**src/rtl/branch_config_sequencer.sv**
```systemverilog
// branch_config_sequencer: FIFO-buffered branch-table writer committing each request in its thread's slot; BRANCH_CONFIG_CLEAR_EN adds a post-reset clear sweep
module branch_config_sequencer #(
    parameter int unsigned THREAD_COUNT      = 8,
    parameter int unsigned THREAD_ADDR_WIDTH = 3,
    parameter int unsigned INITIAL_THREAD    = 0,
    parameter int unsigned ENTRY_COUNT       = 4,
    parameter int unsigned ENTRY_ADDR_WIDTH  = 2,
    parameter int unsigned PC_WIDTH          = 10,
    parameter int unsigned CONDITION_WIDTH   = 4,
    parameter int unsigned FIFO_DEPTH        = 4,
    parameter int unsigned FIFO_ADDR_WIDTH   = 2
) (
    input  logic                         clock_i,
    input  logic                         reset_i,
    input  logic                         in_valid_i,
    output logic                         in_ready_o,
    input  logic [THREAD_ADDR_WIDTH-1:0] in_thread_i,
    input  logic [ENTRY_ADDR_WIDTH-1:0]  in_entry_i,
    input  logic [2:0]                   in_mask_i,
    input  logic [PC_WIDTH-1:0]          in_origin_i,
    input  logic [PC_WIDTH-1:0]          in_destination_i,
    input  logic [CONDITION_WIDTH-1:0]   in_condition_i,
    output logic [ENTRY_COUNT-1:0]       wren_BO_o,
    output logic [ENTRY_COUNT-1:0]       wren_BD_o,
    output logic [ENTRY_COUNT-1:0]       wren_BC_o,
    output logic [THREAD_ADDR_WIDTH-1:0] write_addr_o,
    output logic [PC_WIDTH-1:0]          write_data_BO_o,
    output logic [PC_WIDTH-1:0]          write_data_BD_o,
    output logic [CONDITION_WIDTH-1:0]   write_data_BC_o,
    output logic [THREAD_ADDR_WIDTH-1:0] slot_thread_o,
    output logic                         busy_o,
    output logic                         error_o
);
    typedef logic [THREAD_ADDR_WIDTH-1:0] thr_t;
    typedef logic [ENTRY_COUNT-1:0] ent_t;
    typedef logic [FIFO_ADDR_WIDTH-1:0] ptr_t;
    typedef logic [FIFO_ADDR_WIDTH:0] cnt_t;
    typedef struct packed {
        thr_t                        thread;
        logic [ENTRY_ADDR_WIDTH-1:0] entry;
        logic [2:0]                  mask;
        logic [PC_WIDTH-1:0]         origin;
        logic [PC_WIDTH-1:0]         destination;
        logic [CONDITION_WIDTH-1:0]  condition;
    } req_t;
    typedef enum logic {IDLE, CLEAR} state_t;
`ifdef BRANCH_CONFIG_CLEAR_EN
    localparam state_t START = CLEAR;
`else
    localparam state_t START = IDLE;
`endif

    req_t                       fifo_q [FIFO_DEPTH];
    req_t                       head;
    ptr_t                       wr_ptr_q, rd_ptr_q;
    cnt_t                       count_q, count_d;
    state_t                     state_q, state_d;
    thr_t                       clr_q, clr_d, slot_q, slot_d, addr_q, addr_d;
    ent_t                       wren_bo_q, wren_bo_d, wren_bd_q, wren_bd_d, wren_bc_q, wren_bc_d, onehot;
    logic [PC_WIDTH-1:0]        data_bo_q, data_bo_d, data_bd_q, data_bd_d;
    logic [CONDITION_WIDTH-1:0] data_bc_q, data_bc_d;
    logic                       error_q, error_d, full, empty, push, pop, bad, hit;

    assign head       = fifo_q[rd_ptr_q];
    assign bad        = 32'(head.thread) >= THREAD_COUNT || 32'(head.entry) >= ENTRY_COUNT;
    assign hit        = head.thread == slot_q;
    assign onehot     = ent_t'(1) << head.entry;
    assign full       = count_q == cnt_t'(FIFO_DEPTH);
    assign empty      = count_q == '0;
    assign in_ready_o = !reset_i && !full && state_q == IDLE;
    assign push       = in_valid_i && in_ready_o;
    assign pop        = !empty && state_q == IDLE && (bad || hit);
    assign count_d    = count_q + cnt_t'(push) - cnt_t'(pop);
    assign busy_o     = !empty || state_q == CLEAR;

    assign wren_BO_o       = wren_bo_q;
    assign wren_BD_o       = wren_bd_q;
    assign wren_BC_o       = wren_bc_q;
    assign write_addr_o    = addr_q;
    assign write_data_BO_o = data_bo_q;
    assign write_data_BD_o = data_bd_q;
    assign write_data_BC_o = data_bc_q;
    assign slot_thread_o   = slot_q;
    assign error_o         = error_q;

    // Next state: slot rotation, clear sweep, and the one-cycle commit strobes for a popped head
    always_comb begin
        state_d   = state_q;
        clr_d     = clr_q;
        slot_d    = slot_q == thr_t'(THREAD_COUNT - 1) ? '0 : slot_q + 1'b1;
        wren_bo_d = '0;
        wren_bd_d = '0;
        wren_bc_d = '0;
        addr_d    = addr_q;
        data_bo_d = data_bo_q;
        data_bd_d = data_bd_q;
        data_bc_d = data_bc_q;
        error_d   = error_q | (pop && bad);
        if (state_q == CLEAR) begin
            wren_bo_d = '1;
            wren_bd_d = '1;
            wren_bc_d = '1;
            addr_d    = clr_q;
            data_bo_d = '0;
            data_bd_d = '0;
            data_bc_d = '0;
            clr_d     = clr_q + 1'b1;
            state_d   = clr_q == thr_t'(THREAD_COUNT - 1) ? IDLE : CLEAR;
        end else if (pop && !bad && |head.mask) begin
            wren_bo_d = head.mask[0] ? onehot : '0;
            wren_bd_d = head.mask[1] ? onehot : '0;
            wren_bc_d = head.mask[2] ? onehot : '0;
            addr_d    = head.thread;
            data_bo_d = head.origin;
            data_bd_d = head.destination;
            data_bc_d = head.condition;
        end
    end

    // Control and output registers; reset also discards anything still queued
    always_ff @(posedge clock_i) begin
        if (reset_i) begin
            state_q   <= START;
            clr_q     <= '0;
            slot_q    <= thr_t'(INITIAL_THREAD);
            wr_ptr_q  <= '0;
            rd_ptr_q  <= '0;
            count_q   <= '0;
            wren_bo_q <= '0;
            wren_bd_q <= '0;
            wren_bc_q <= '0;
            addr_q    <= '0;
            data_bo_q <= '0;
            data_bd_q <= '0;
            data_bc_q <= '0;
            error_q   <= 1'b0;
        end else begin
            state_q   <= state_d;
            clr_q     <= clr_d;
            slot_q    <= slot_d;
            wr_ptr_q  <= wr_ptr_q + ptr_t'(push);
            rd_ptr_q  <= rd_ptr_q + ptr_t'(pop);
            count_q   <= count_d;
            wren_bo_q <= wren_bo_d;
            wren_bd_q <= wren_bd_d;
            wren_bc_q <= wren_bc_d;
            addr_q    <= addr_d;
            data_bo_q <= data_bo_d;
            data_bd_q <= data_bd_d;
            data_bc_q <= data_bc_d;
            error_q   <= error_d;
        end
    end

    // Request storage; contents are don't-care until pointed at by a valid count
    always_ff @(posedge clock_i) begin
        if (push) fifo_q[wr_ptr_q] <= '{in_thread_i, in_entry_i, in_mask_i, in_origin_i, in_destination_i, in_condition_i};
    end
endmodule

```
**config.mk**
```make
export PLATFORM = asap7
export DESIGN_NAME = branch_config_sequencer
export DESIGN_NICKNAME = d
export VERILOG_FILES = /design/src/rtl/branch_config_sequencer.sv
export SDC_FILE = /design/constraint.sdc
export NUM_CORES = 1
export LEC_CHECK = 0
export BUFFER_PORTS_ARGS = -buffer_cell BUFx3_ASAP7_75t_R
export CORE_ASPECT_RATIO = 2
export CORE_MARGIN = 0.75
export CORE_UTILIZATION = 40
export CORNER = TC
export CTS_BUF_LIST = BUFx8_ASAP7_75t_R
export CTS_CLUSTER_SIZE = 40
export DETAILED_ROUTE_END_ITERATION = 10
export GPL_TIMING_DRIVEN = 0
export SLEW_MARGIN = 20
export SYNTH_ARGS = -nofsm -noshare
export SYNTH_HDL_FRONTEND = slang
export SYNTH_SLANG_ARGS = --single-unit
```
**constraint.sdc**
```tcl
# times in ps, capacitances in fF
create_clock -name clock_i -period 480 [get_ports clock_i]
set_clock_uncertainty 20 [all_clocks]
set_input_delay 96 -clock clock_i [delete_from_list [all_inputs] [get_ports clock_i]]
set_output_delay 96 -clock clock_i [all_outputs]
set_load 0.5 [all_outputs]
```
==> load_flow_metrics.sql, run 1 <==
INSERT INTO impl_metrics (metric_group, metric, value, unit) VALUES
('routing', 'route.antenna.remaining_nets', '0', ''),
('final_layout', 'filler_cell_count', '1512', ''),
('clock_network', 'numClockSinks', '181', ''),
('sta', 'timing.final.setup_violations', '0', ''),
('sta', 'slew_headroom', '78.4', '%'),
('placed_design', 'place.detailed.hpwl', '1880', 'um'),
('global_route', 'global_route.overflow_total', '0', ''),
('power', 'p_sw', '542', 'uW'),
('run', 'maxCapViolCount', '0', ''),
('power', 'p_clk_share', '18.0', '%'),
('routing', 'drc_violations_left', '0', ''),
('yosys', 'ys_dominant_reg_cell', 'DFFHQNx1_ASAP7_75t_R', ''),
('power', 'internal_power_contribution', '1.24', 'mW'),
('global_route', 'pin_count_of_the_biggest_net_entering_global_routing', '18', ''),
('final_layout', 'combined_flip_flop_and_latch_cell_area', '52.8', 'um2'),
('clock_network', 'cts_tree', 'built', ''),
('clock_network', 'cts.reportedPaths.clkPinSlew', '20', 'ps'),
('routing', 'detailedRoute.firstPassIterationCount', '4', ''),
('critical_path', 'timing.critical_path.slowest_stage_cell', 'DFFHQNx2_ASAP7_75t_R', ''),
('routing', 'detail_route.vias_per_cell', '6.48', ''),
('run_status', 'run_status', 'complete, no violations', ''),
('sta', 'rsz0062_at_grt', 'no', ''),
('placed_design', 'port_buffers', '78', ''),
('sta', 'final.period_utilization', '96.9', '%'),
('placed_design', 'place_worst_setup_slack', '-9.12', 'ps'),
('yosys', 'yosysSeqAreaShare', '46.0', '%'),
('yosys', 'synth_top_area_share', '46.0', '%'),
('clock_network', 'clk_path_buf_depth', '2', ''),
('critical_path', 'cp_top_family', 'simple AND/OR/NAND/NOR gates', ''),
('clock_network', 'cts_root_buffer', 'BUFx8_ASAP7_75t_R', ''),
('power', 'power_density', '13500', 'nW/um2'),
('power', 'power_frac_seq', '45.9', '%'),
('yosys', 'ys_seq_elements', '181', ''),
('critical_path', 'timing.critical_path.to_type', 'register', ''),
('clock_network', 'worst_skew_pair.late_latency', '68', 'ps'),
('yosys', 'asyncSetResetFlopFracSynth', '0', '%'),
('yosys', 'syn-cell-area', '115', 'um2'),
('critical_path', 'required', '521', 'ps'),
('routing', 'routed-wl-m4', '140', 'um'),
('final_layout', 'multi_input_area', '53.8', 'um2'),
('critical_path', 'setup.worst_path.start_class', 'register', ''),
('floorplan', 'die-height', '25.5', 'um'),
('sta', 'worst_slew_pin_slew', '69.1', 'ps'),
('critical_path', 'cpMostUsedCell', 'AND2x2_ASAP7_75t_R', ''),
('floorplan', 'row_count', '88', ''),
('clock_network', 'cts_hold_buffers', '0', ''),
('power', 'static-leakage-power', '119', 'nW'),
('hold_path', 'timing.hold.worst.class', 'in -> reg', ''),
('routing', 'route.layer.m2.wl', '932', 'um'),
('yosys', 'postSynthNetCount', '923', ''),
('floorplan', 'design.die.area', '343', 'um2'),
('routing', 'vias', '7604', ''),
('clock_network', 'cts-htree-levels', '4', ''),
('sta', 'fmax', '2150', 'MHz'),
('power', 'fin_total_pwr', '1.78', 'mW'),
('global_route', 'first_global_vias', '7155', ''),
('sta', 'final_hold_slack', '28.8', 'ps'),
('floorplan', 'ios', '80', ''),
('sta', 'pins_over_slew_limit', '0', ''),
('routing', 'finalWirelength', '2580', 'um'),
('power', 'netSwitchingFraction', '30.4', '%'),
('final_layout', 'drive_above_1_share', '34.0', '%'),
('critical_path', 'setup.worst_path.class', 'reg -> reg', ''),
('yosys', 'ys_top_cells_by_count', '194 x AO21x1_ASAP7_75t_R, 181 x DFFHQNx1_ASAP7_75t_R, 134 x NOR2x1_ASAP7_75t_R', ''),
('critical_path', 'crit_chain', 'INVx2 -> OA211x2 -> OR5x1 -> AND2x2 -> OR3x1 -> BUFx3 -> AND2x2 -> NOR2x1 -> FAx1 -> XNOR2x2 -> XNOR2x2 -> AND2x2', ''),
('sta', 'postLayoutSetupSlackWorst', '15.0', 'ps'),
('final_layout', 'antenna_cells_inserted', '0', ''),
('yosys', 'netlist.top_cell.by_area', 'DFFHQNx1_ASAP7_75t_R', ''),
('sta', 'final_hold_viol_count', '0', ''),
('floorplan', 'die_width', '13.5', 'um'),
('global_route', 'globalRouteTotalUtil', '9.47', '%');
power groups by stage:
stage / clock [mW] / sequential (mW) / combinational (mW)
after floorplan: 0 / 0.828 / 0.548
after global placement: 0 / 0.837 / 0.641
after detailed placement: 0 / 0.837 / 0.644
after CTS: 0.324 / 0.819 / 0.647
after global routing: 0.336 / 0.827 / 0.677
final: 0.320 / 0.818 / 0.645
registers in the layout (all words and copies together), names as in the netlist, 3 cells and up:
| name | flops |
|---|---|
| write_data_BC_o | 4 |
| count_q | 3 |
| write_addr_o | 3 |
| wren_BD_o | 4 |
| write_data_BD_o | 10 |
| write_data_BO_o | 10 |
| fifo_q | 128 |
| wren_BO_o | 4 |
| slot_thread_o | 3 |
| clr_q | 3 |
| wren_BC_o | 4 |
cell type report:
| class | count | share of cell area [%] |
|---|---|---|
| plain buffers | 63 | 4.02 |
| clock buffers | 17 | 2.25 |
| clock inverters | 15 | 1.76 |
| inverters | 66 | 2.20 |
| multi-input cells | 576 | 40.7 |
| flip-flops and latches | 181 | 40.0 |
| well taps | 176 | 3.89 |
| tie cells | 1 | 0.0331 |
| repair buffers | 78 | 5.17 |
path summary, 6_finish.rpt:
kind | start | endpoint | slack [ps] | cells after the start
setup reg to reg | rd_ptr_q[0]$_SDFF_PP0_ | count_q[2]$_SDFF_PP0_ | 15 | 12
hold / removal | reset_i | count_q[1]$_SDFF_PP0_ | 29 | 2
hold reg to reg | fifo_q[0][19]$_DFFE_PP_ | fifo_q[0][19]$_DFFE_PP_ | 48 | 2
setup / recovery | rd_ptr_q[0]$_SDFF_PP0_ | count_q[2]$_SDFF_PP0_ | 15 | 12
per-stage QoR:
step	TNS [ps]	cell area, um2
2_1_floorplan	0	115
3_3_place_gp	-10.4	127
3_5_place_dp	-9.12	127
4_1_cts	0	132
5_1_grt	0	132
6_report	0	132
cells in the final DEF (no fill, tap or decap):
master	count
INVx5_ASAP7_75t_R	5
INVx3_ASAP7_75t_R	2
BUFx12f_ASAP7_75t_R	2
CKINVDCx5p33_ASAP7_75t_R	3
BUFx6f_ASAP7_75t_R	4
NAND2x1_ASAP7_75t_R	42
NAND2x2_ASAP7_75t_R	1
INVx6_ASAP7_75t_R	1
DFFHQNx2_ASAP7_75t_R	1
TIELOx1_ASAP7_75t_R	1
OR3x1_ASAP7_75t_R	8
AO21x1_ASAP7_75t_R	194
AOI211x1_ASAP7_75t_R	1
AO211x2_ASAP7_75t_R	1
OAI21x1_ASAP7_75t_R	7
INVx2_ASAP7_75t_R	2
XOR2x2_ASAP7_75t_R	2
OA21x2_ASAP7_75t_R	31
NOR3x1_ASAP7_75t_R	5
OR2x2_ASAP7_75t_R	27
INVx1_ASAP7_75t_R	65
BUFx3_ASAP7_75t_R	81
CKINVDCx6p67_ASAP7_75t_R	1
AO221x1_ASAP7_75t_R	3
INVx4_ASAP7_75t_R	2
NOR2x1_ASAP7_75t_R	134
DFFHQNx1_ASAP7_75t_R	180
BUFx2_ASAP7_75t_R	54
OA211x2_ASAP7_75t_R	38
AND2x2_ASAP7_75t_R	59
XNOR2x2_ASAP7_75t_R	5
AOI21x1_ASAP7_75t_R	4
BUFx8_ASAP7_75t_R	17
OR5x1_ASAP7_75t_R	1
FAx1_ASAP7_75t_R	1
AND3x1_ASAP7_75t_R	12
per-layer routing:
metal	share of wire [%]	GRT usage (%)	up-vias
M1	-	-	3086
M2	36	18.1	4186
M3	57	22.7	278
M4	5.4	2.36	54
M5	1.8	2.30	0
M6	0	0	0
M7	0	0	-
kinds of logic after synthesis:
group	synth area share, %
DFF	46.0
adders and majority gates	0.178
AOI/OAI and AO/OA	23.3
buffers and inverters	7.14
xor gates and xnor gates	0.978
and+or+nand+nor	22.4
other	0.0381
timing repair:
item	4_1_cts	5_1_grt
setup endpoints to repair	1	1
setup buffers	0	0
gates resized for setup	1	1
No activity file was read; power rests on OpenSTA's default activity.
==> inputs of run 2 (changes only) <==
- ABC_AREA: not set -> 1
- CTS_CLUSTER_SIZE: 40 -> 16
==> load_flow_metrics.sql, run 2 <==
INSERT INTO impl_metrics (metric_group, metric, value, unit) VALUES
('critical_path', 'cp_top_family', 'compound AO/OA/AOI/OAI gates', ''),
('yosys', 'synth.distinct_cells', '38', ''),
('yosys', 'synth_top_cells_by_area', 'DFFHQNx1_ASAP7_75t_R 43%, NOR2x1_ASAP7_75t_R 11%, AO21x1_ASAP7_75t_R 9.7%', ''),
('clock_network', 'cts-htree-levels', '4', ''),
('power', 'p_clk_share', '17.2', '%'),
('clock_network', 'numClockSinks', '181', ''),
('clock_network', 'cts-buffers-inserted', '17', ''),
('global_route', 'first_global_vias', '7713', ''),
('critical_path', 'setup.worst_path.start_class', 'register', ''),
('sta', 'final_hold_slack', '31.6', 'ps'),
('clock_network', 'postCtsSetupRepairBufs', '0', ''),
('yosys', 'netlist.top_cell.by_area', 'DFFHQNx1_ASAP7_75t_R', ''),
('yosys', 'ys_seq_elements', '181', ''),
('power', 'power_density', '13000', 'nW/um2'),
('global_route', 'globalRouteTotalUtil', '9.31', '%'),
('critical_path', 'timing.critical_path.slowest_stage_cell', 'DFFHQNx1_ASAP7_75t_R', ''),
('clock_network', 'cts_tree', 'built', ''),
('yosys', 'syn-cell-area', '124', 'um2'),
('sta', 'rsz0062_at_grt', 'no', ''),
('power', 'power_frac_seq', '44.8', '%'),
('clock_network', 'cts.reportedPaths.clkPinSlew', '19', 'ps'),
('floorplan', 'die-height', '26.4', 'um'),
('clock_network', 'clk_path_buf_depth', '2', ''),
('final_layout', 'combined_flip_flop_and_latch_cell_area', '52.8', 'um2'),
('placed_design', 'gpl_wtd_cong', '0.553', ''),
('global_route', 'global_route_wire_length_before_repair', '4150', 'um'),
('yosys', 'avgSynthCellArea', '0.131', 'um2'),
('sta', 'slew_headroom', '72.9', '%'),
('routing', 'drt_iter0_drc', '101', ''),
('yosys', 'ys_dominant_reg_cell', 'DFFHQNx1_ASAP7_75t_R', ''),
('final_layout', 'final_common_cell', 'DFFHQNx1_ASAP7_75t_R', ''),
('routing', 'vias', '8035', ''),
('clock_network', 'number_of_gates_resized_after_cts', '0', ''),
('global_route', 'pin_count_of_the_biggest_net_entering_global_routing', '17', ''),
('routing', 'finalWirelength', '2730', 'um'),
('routing', 'detail_route.vias_per_cell', '6.50', ''),
('critical_path', 'required', '512', 'ps'),
('critical_path', 'worst-path-stages', '12', ''),
('floorplan', 'design.die.area', '368', 'um2'),
('critical_path', 'worstPathArrival', '399', 'ps'),
('sta', 'final.period_utilization', '76.4', '%'),
('sta', 'timing.final.setup_violations', '0', ''),
('yosys', 'ys_warn_count', '1', ''),
('final_layout', 'final_cells', '1236', ''),
('sta', 'setup_tns', '0', 'ps'),
('power', 'internal_power_contribution', '1.19', 'mW'),
('critical_path', 'rr_startpoint', 'rd_ptr_q[1]$_SDFF_PP0_', ''),
('final_layout', 'largest_register_ff_count', '128', ''),
('yosys', 'yosysSeqAreaShare', '42.6', '%'),
('power', 'fin_total_pwr', '1.83', 'mW'),
('sta', 'fmax', '2730', 'MHz'),
('critical_path', 'cp_max_fo', '10', ''),
('power', 'comb_power_share', '38.0', '%'),
('final_layout', 'regMostFlops', 'fifo_q', ''),
('global_route', 'global_route.overflow_total', '0', ''),
('critical_path', 'worstRegToRegCells', '12', ''),
('critical_path', 'crit_chain', 'BUFx6f -> INVx5 -> BUFx12f -> OAI21x1 -> NOR2x1 -> OAI21x1 -> NAND2x1 -> NOR2x1 -> AOI21x1 -> OA21x2 -> FAx1 -> NOR2x1', ''),
('power', 'peakVddDrop', '0.00293', 'V'),
('critical_path', 'timing.rr.end', 'count_q[1]$_SDFF_PP0_', ''),
('clock_network', 'cts_root_buffer', 'BUFx8_ASAP7_75t_R', ''),
('yosys', 'postSynthCellCount', '945', ''),
('floorplan', 'core_region_area', '305', 'um2'),
('clock_network', 'worst_skew_pair.late_latency', '67', 'ps'),
('power', 'p_sw', '634', 'uW'),
('final_layout', 'drive_above_1_share', '22.6', '%'),
('critical_path', 'path_buf_inv', '3', ''),
('final_layout', 'areaGrowthSynthToFinish', '13.5', '%'),
('placed_design', 'placed_cell_area', '136', 'um2'),
('critical_path', 'ff2ff_setup_slack', '113', 'ps'),
('clock_network', 'cts_hold_buffers', '0', ''),
('floorplan', 'die_width', '13.9', 'um'),
('placed_design', 'place.detailed.instances', '1205', ''),
('hold_path', 'timing.hold.worst.class', 'in -> reg', ''),
('sta', 'worst_slew_pin_slew', '86.6', 'ps'),
('run', 'maxCapViolCount', '0', ''),
('placed_design', 'port_buffers', '78', ''),
('yosys', 'synth_top_area_share', '42.6', '%'),
('sta', 'timing.final.crit_period', '367', 'ps'),
('final_layout', 'layout.cell_area.non_filler', '141', 'um2'),
('yosys', 'ys_top_cells_by_count', '181 x DFFHQNx1_ASAP7_75t_R, 161 x NOR2x1_ASAP7_75t_R, 138 x AO21x1_ASAP7_75t_R', ''),
('final_layout', 'utilization', '46.1', '%'),
('floorplan', 'initial_core_util', '40.6', '%'),
('sta', 'postLayoutSetupSlackWorst', '113', 'ps'),
('routing', 'detailedRoute.firstPassIterationCount', '3', ''),
('critical_path', 'critical-path-max-stage-delay', '54', 'ps'),
('routing', 'drt-wirelength-per-cell', '2.21', 'um'),
('run_status', 'run_status', 'complete, no violations', ''),
('routing', 'drc_violations_left', '0', ''),
('placed_design', 'place_worst_setup_slack', '109', 'ps'),
('final_layout', 'filler_cell_count', '1601', ''),
('yosys', 'asyncSetResetFlopFracSynth', '0', '%'),
('sta', 'final_hold_viol_count', '0', ''),
('routing', 'route.antenna.remaining_nets', '0', ''),
('critical_path', 'timing.critical_path.to_type', 'register', ''),
('critical_path', 'worst_setup_path_startpoint', 'rd_ptr_q[1]$_SDFF_PP0_', ''),
('floorplan', 'ios', '80', ''),
('final_layout', 'nets', '1078', ''),
('placed_design', 'place.detailed.hpwl', '2090', 'um'),
('floorplan', 'row_count', '91', ''),
('critical_path', 'critPathCapture', 'count_q[1]$_SDFF_PP0_', ''),
('power', 'static-leakage-power', '130', 'nW'),
('final_layout', 'layout.cells.most_common_list', '181 x DFFHQNx1_ASAP7_75t_R, 161 x NOR2x1_ASAP7_75t_R, 138 x AO21x1_ASAP7_75t_R', ''),
('power', 'netSwitchingFraction', '34.7', '%'),
('critical_path', 'setup.worst_path.class', 'reg -> reg', ''),
('final_layout', 'antenna_cells_inserted', '0', ''),
('final_layout', 'multi_input_area', '59.9', 'um2'),
('yosys', 'synthMostInstantiatedCell', 'DFFHQNx1_ASAP7_75t_R', ''),
('yosys', 'postSynthNetCount', '981', ''),
('sta', 'pins_over_slew_limit', '0', ''),
('critical_path', 'cpMostUsedCell', 'NOR2x1_ASAP7_75t_R', '');
## run 2: power by group through the flow
stage	logic (mW)	registers (mW)	clock network, mW
2_1_floorplan	0.592	0.825	0
3_3_place_gp	0.696	0.835	0
3_5_place_dp	0.697	0.835	0
4_1_cts	0.700	0.818	0.319
5_1_grt	0.732	0.825	0.331
6_report	0.694	0.817	0.314
## run 2: worst register-to-register path, delay by kind of cell (launching register included)
kind / cells / stage delay [ps]
buffers and inverters: 3 / 60
DFF: 1 / 54
adders and majority gates: 1 / 52
AOI/OAI and AO/OA: 4 / 92
and+or+nand+nor: 4 / 76
## run 2: logic make-up (layout without fill, tap and decap cells)
kind of cell	count (synthesis)	in the layout	share of synthesized area (%)
compound gates	300	300	24.7
xor+xnor	1	1	0.129
fa+ha+maj	1	1	0.165
buf+inv	144	253	8.99
flops	181	181	42.6
other cells	1	1	0.0353
simple gates	317	317	23.4
## run 2: worst min path at each step
| stage | start | end | slack (ps) | cells past startpoint |
|---|---|---|---|---|
| after floorplan | clr_q[2]$_SDFFE_PP0P_ | clr_q[2]$_SDFFE_PP0P_ | 41 | 1 |
| after global placement | count_q[0]$_SDFF_PP0_ | count_q[0]$_SDFF_PP0_ | 43 | 2 |
| after detailed placement | clr_q[2]$_SDFFE_PP0P_ | clr_q[2]$_SDFFE_PP0P_ | 43 | 1 |
| after CTS | in_origin_i[4] | fifo_q[3][18]$_DFFE_PP_ | 29 | 2 |
| after global routing | in_destination_i[2] | fifo_q[0][6]$_DFFE_PP_ | 27 | 2 |
| final | in_condition_i[2] | fifo_q[0][2]$_DFFE_PP_ | 32 | 2 |
## run 2: per-layer routing
| layer | vias to the layer above | global-route usage, % | wire, um |
|---|---|---|---|
| M1 | 3264 | - | - |
| M2 | 4453 | 16.4 | 915 |
| M3 | 264 | 22.9 | 1600 |
| M4 | 54 | 2.41 | 142 |
| M5 | 0 | 2.69 | 72 |
| M6 | 0 | 0 | 0 |
| M7 | - | 0 | 0 |
## run 2: layout make-up
cell class                 instances  area share [%]
buffer                            63            5.29
clock buffer                      21            2.61
clock inverter                    10           0.633
inverter                          81            2.63
multi-input combinational        619            42.6
sequential                       181            37.5
tap                              182            3.77
tie                                1          0.0311
timing repair buffer              78            4.85
==> inputs of run 3 (changes only) <==
- ABC_AREA: 1 -> 0
- clock period: 480 -> 358 ps (I/O delays scaled with it)
==> load_flow_metrics.sql, run 3 (same netlist as run 1, synthesis figures left out) <==
INSERT INTO impl_metrics (metric_group, metric, value, unit) VALUES
('final_layout', 'largest_register_ff_count', '128', ''),
('final_layout', 'combined_flip_flop_and_latch_cell_area', '52.8', 'um2'),
('hold_path', 'whs_path_depth', '2', ''),
('power', 'fin_total_pwr', '2.47', 'mW'),
('final_layout', 'regMostFlops', 'fifo_q', ''),
('floorplan', 'die-height', '25.5', 'um'),
('routing', 'detailedRoute.firstPassIterationCount', '4', ''),
('critical_path', 'worstRegToRegCells', '12', ''),
('global_route', 'global_route_wire_length_before_repair', '3980', 'um'),
('routing', 'detail_route.vias_per_cell', '6.36', ''),
('critical_path', 'setup.worst_path.class', 'reg -> reg', ''),
('routing', 'drt_iter0_drc', '105', ''),
('final_layout', 'final_common_cell', 'AO21x1_ASAP7_75t_R', ''),
('placed_design', 'place.detailed.hpwl', '1890', 'um'),
('sta', 'setup_tns', '-966', 'ps'),
('routing', 'drt-wirelength-per-cell', '2.24', 'um'),
('floorplan', 'ios', '80', ''),
('global_route', 'first_global_vias', '7217', ''),
('sta', 'worst_slew_pin_slew', '68.1', 'ps'),
('final_layout', 'nets', '1042', ''),
('critical_path', 'ff2ff_setup_slack', '-61', 'ps'),
('power', 'power_density', '18100', 'nW/um2'),
('critical_path', 'worstPathArrival', '464', 'ps'),
('routing', 'vias', '7585', ''),
('routing', 'drc_violations_left', '0', ''),
('critical_path', 'worst_setup_path_startpoint', 'rd_ptr_q[1]$_SDFF_PP0_', ''),
('final_layout', 'utilization', '47.9', '%'),
('clock_network', 'cts_root_buffer', 'BUFx8_ASAP7_75t_R', ''),
('run_status', 'run_status', 'finished, violations left', ''),
('placed_design', 'place_worst_setup_slack', '-116', 'ps'),
('placed_design', 'gpl_wtd_cong', '0.558', ''),
('critical_path', 'timing.rr.end', 'count_q[2]$_SDFF_PP0_', ''),
('floorplan', 'die_width', '13.5', 'um'),
('sta', 'timing.final.setup_violations', '41', ''),
('floorplan', 'design.die.area', '343', 'um2'),
('clock_network', 'clk_path_buf_depth', '2', ''),
('critical_path', 'setup.worst_path.start_class', 'register', ''),
('critical_path', 'required', '403', 'ps'),
('sta', 'final_hold_viol_count', '0', ''),
('sta', 'final_hold_slack', '4.53', 'ps'),
('clock_network', 'numClockSinks', '181', ''),
('clock_network', 'cts-htree-levels', '4', ''),
('routing', 'finalWirelength', '2680', 'um'),
('final_layout', 'multi_input_area', '54.8', 'um2'),
('final_layout', 'final_cells', '1193', ''),
('floorplan', 'initial_core_util', '40.5', '%'),
('sta', 'fmax', '2390', 'MHz'),
('final_layout', 'filler_cell_count', '1490', ''),
('clock_network', 'cts-buffers-inserted', '17', ''),
('hold_path', 'timing.hold.worst.class', 'in -> reg', ''),
('placed_design', 'placed_cell_area', '127', 'um2'),
('clock_network', 'worst_skew_pair.late_latency', '69', 'ps'),
('placed_design', 'port_buffers', '78', ''),
('sta', 'slew_headroom', '78.7', '%'),
('critical_path', 'timing.critical_path.to_type', 'register', ''),
('sta', 'postLayoutSetupSlackWorst', '-60.9', 'ps'),
('final_layout', 'drive_above_1_share', '36.5', '%'),
('sta', 'rsz0062_at_grt', 'yes', ''),
('sta', 'timing.final.crit_period', '419', 'ps'),
('power', 'static-leakage-power', '131', 'nW'),
('sta', 'pins_over_slew_limit', '0', ''),
('final_layout', 'layout.cell_area.non_filler', '136', 'um2'),
('final_layout', 'areaGrowthSynthToFinish', '18.4', '%'),
('global_route', 'globalRouteTotalUtil', '9.82', '%'),
('power', 'peakVddDrop', '0.00417', 'V'),
('routing', 'route.antenna.remaining_nets', '0', ''),
('clock_network', 'cts_tree', 'built', ''),
('critical_path', 'rr_startpoint', 'rd_ptr_q[1]$_SDFF_PP0_', ''),
('placed_design', 'place.detailed.instances', '1141', ''),
('global_route', 'global_route.overflow_total', '0', ''),
('critical_path', 'critPathCapture', 'count_q[2]$_SDFF_PP0_', ''),
('global_route', 'pin_count_of_the_biggest_net_entering_global_routing', '17', ''),
('final_layout', 'antenna_cells_inserted', '0', ''),
('run_status', 'violations', 'negative setup slack', ''),
('floorplan', 'core_region_area', '284', 'um2'),
('clock_network', 'cts.reportedPaths.clkPinSlew', '20', 'ps'),
('sta', 'final.period_utilization', '117', '%'),
('final_layout', 'layout.cells.most_common_list', '194 x AO21x1_ASAP7_75t_R, 179 x DFFHQNx1_ASAP7_75t_R, 133 x NOR2x1_ASAP7_75t_R', ''),
('floorplan', 'row_count', '88', ''),
('run', 'maxCapViolCount', '0', ''),
('critical_path', 'cp_max_fo', '6', '');
==> run 3: changes by cell type in the layout (fill, tap and decap cells not counted), moves of 26 or more <==
cell,previous run,this run
NAND2x1_ASAP7_75t_R,113,34
AOI21x1_ASAP7_75t_R,67,4
AO21x1_ASAP7_75t_R,138,194
AND2x2_ASAP7_75t_R,6,58
OA211x2_ASAP7_75t_R,1,38
NOR2x1_ASAP7_75t_R,161,133
AO21x2_ASAP7_75t_R,26,0
==> run 3: layout make-up <==
cell class,instances,share of cell area [%]
Timing Repair Buffer,101,7.19
Buffer,62,4.66
Multi-Input combinational cell,576,40.3
Sequential cell,181,38.9
Clock inverter,11,0.569
Inverter,66,2.15
Tie cell,1,0.0322
Clock buffer,19,2.45
Tap cell,176,3.78
==> run 3: where the power goes <==
part | total, mW | switching [mW] | leakage (nW) | internal [mW]
sequential | 1.10 | 0.134 | 40.7 | 0.965
combinational | 0.964 | 0.384 | 84.6 | 0.581
clock | 0.402 | 0.212 | 5.33 | 0.190
total | 2.47 | 0.729 | 131 | 1.74
==> run 3: layer usage <==
layer  share of wire (%)  GRT usage (%)  vias up  wire, um
M7                     0              0        -         0
M6                     0              0        0         0
M5                   2.4           2.70        0        64
M4                   5.5           2.60       51       146
M3                    57           23.3      283      1530
M2                    35           18.5     4123       939
M1                     -              -     3128         -
==> run 3: how the worst min path moves through the flow <==
stage                            start                      end  slack [ps]
4_1_cts                        reset_i    count_q[1]$_SDFF_PP0_           4
3_3_place_gp   fifo_q[0][19]$_DFFE_PP_  fifo_q[0][19]$_DFFE_PP_          48
2_1_floorplan  fifo_q[0][19]$_DFFE_PP_  fifo_q[0][19]$_DFFE_PP_          46
6_report           in_destination_i[8]  fifo_q[1][12]$_DFFE_PP_           5
5_1_grt            in_destination_i[8]  fifo_q[3][12]$_DFFE_PP_           2
3_5_place_dp   fifo_q[0][19]$_DFFE_PP_  fifo_q[0][19]$_DFFE_PP_          48
==> run 3: worst max-delay path, stage by stage, from the launching register on <==
cell	delay, ps
DFFHQNx1_ASAP7_75t_R	53
BUFx6f_ASAP7_75t_R	25
BUFx12f_ASAP7_75t_R	19
OA211x2_ASAP7_75t_R	36
OR5x1_ASAP7_75t_R	52
AND2x2_ASAP7_75t_R	28
OR3x2_ASAP7_75t_R	39
AND2x4_ASAP7_75t_R	23
NOR2x2_ASAP7_75t_R	11
FAx1_ASAP7_75t_R	22
XNOR2x2_ASAP7_75t_R	34
XNOR2x2_ASAP7_75t_R	34
AND2x2_ASAP7_75t_R	19
==> run 3: what timing repair did <==
item                       4_1_cts  5_1_grt
hold buffers                     0        0
gates resized for setup         33       36
pin swaps                        8       19
cloned                           4        1
setup buffers                   11        8
setup endpoints to repair       48      121
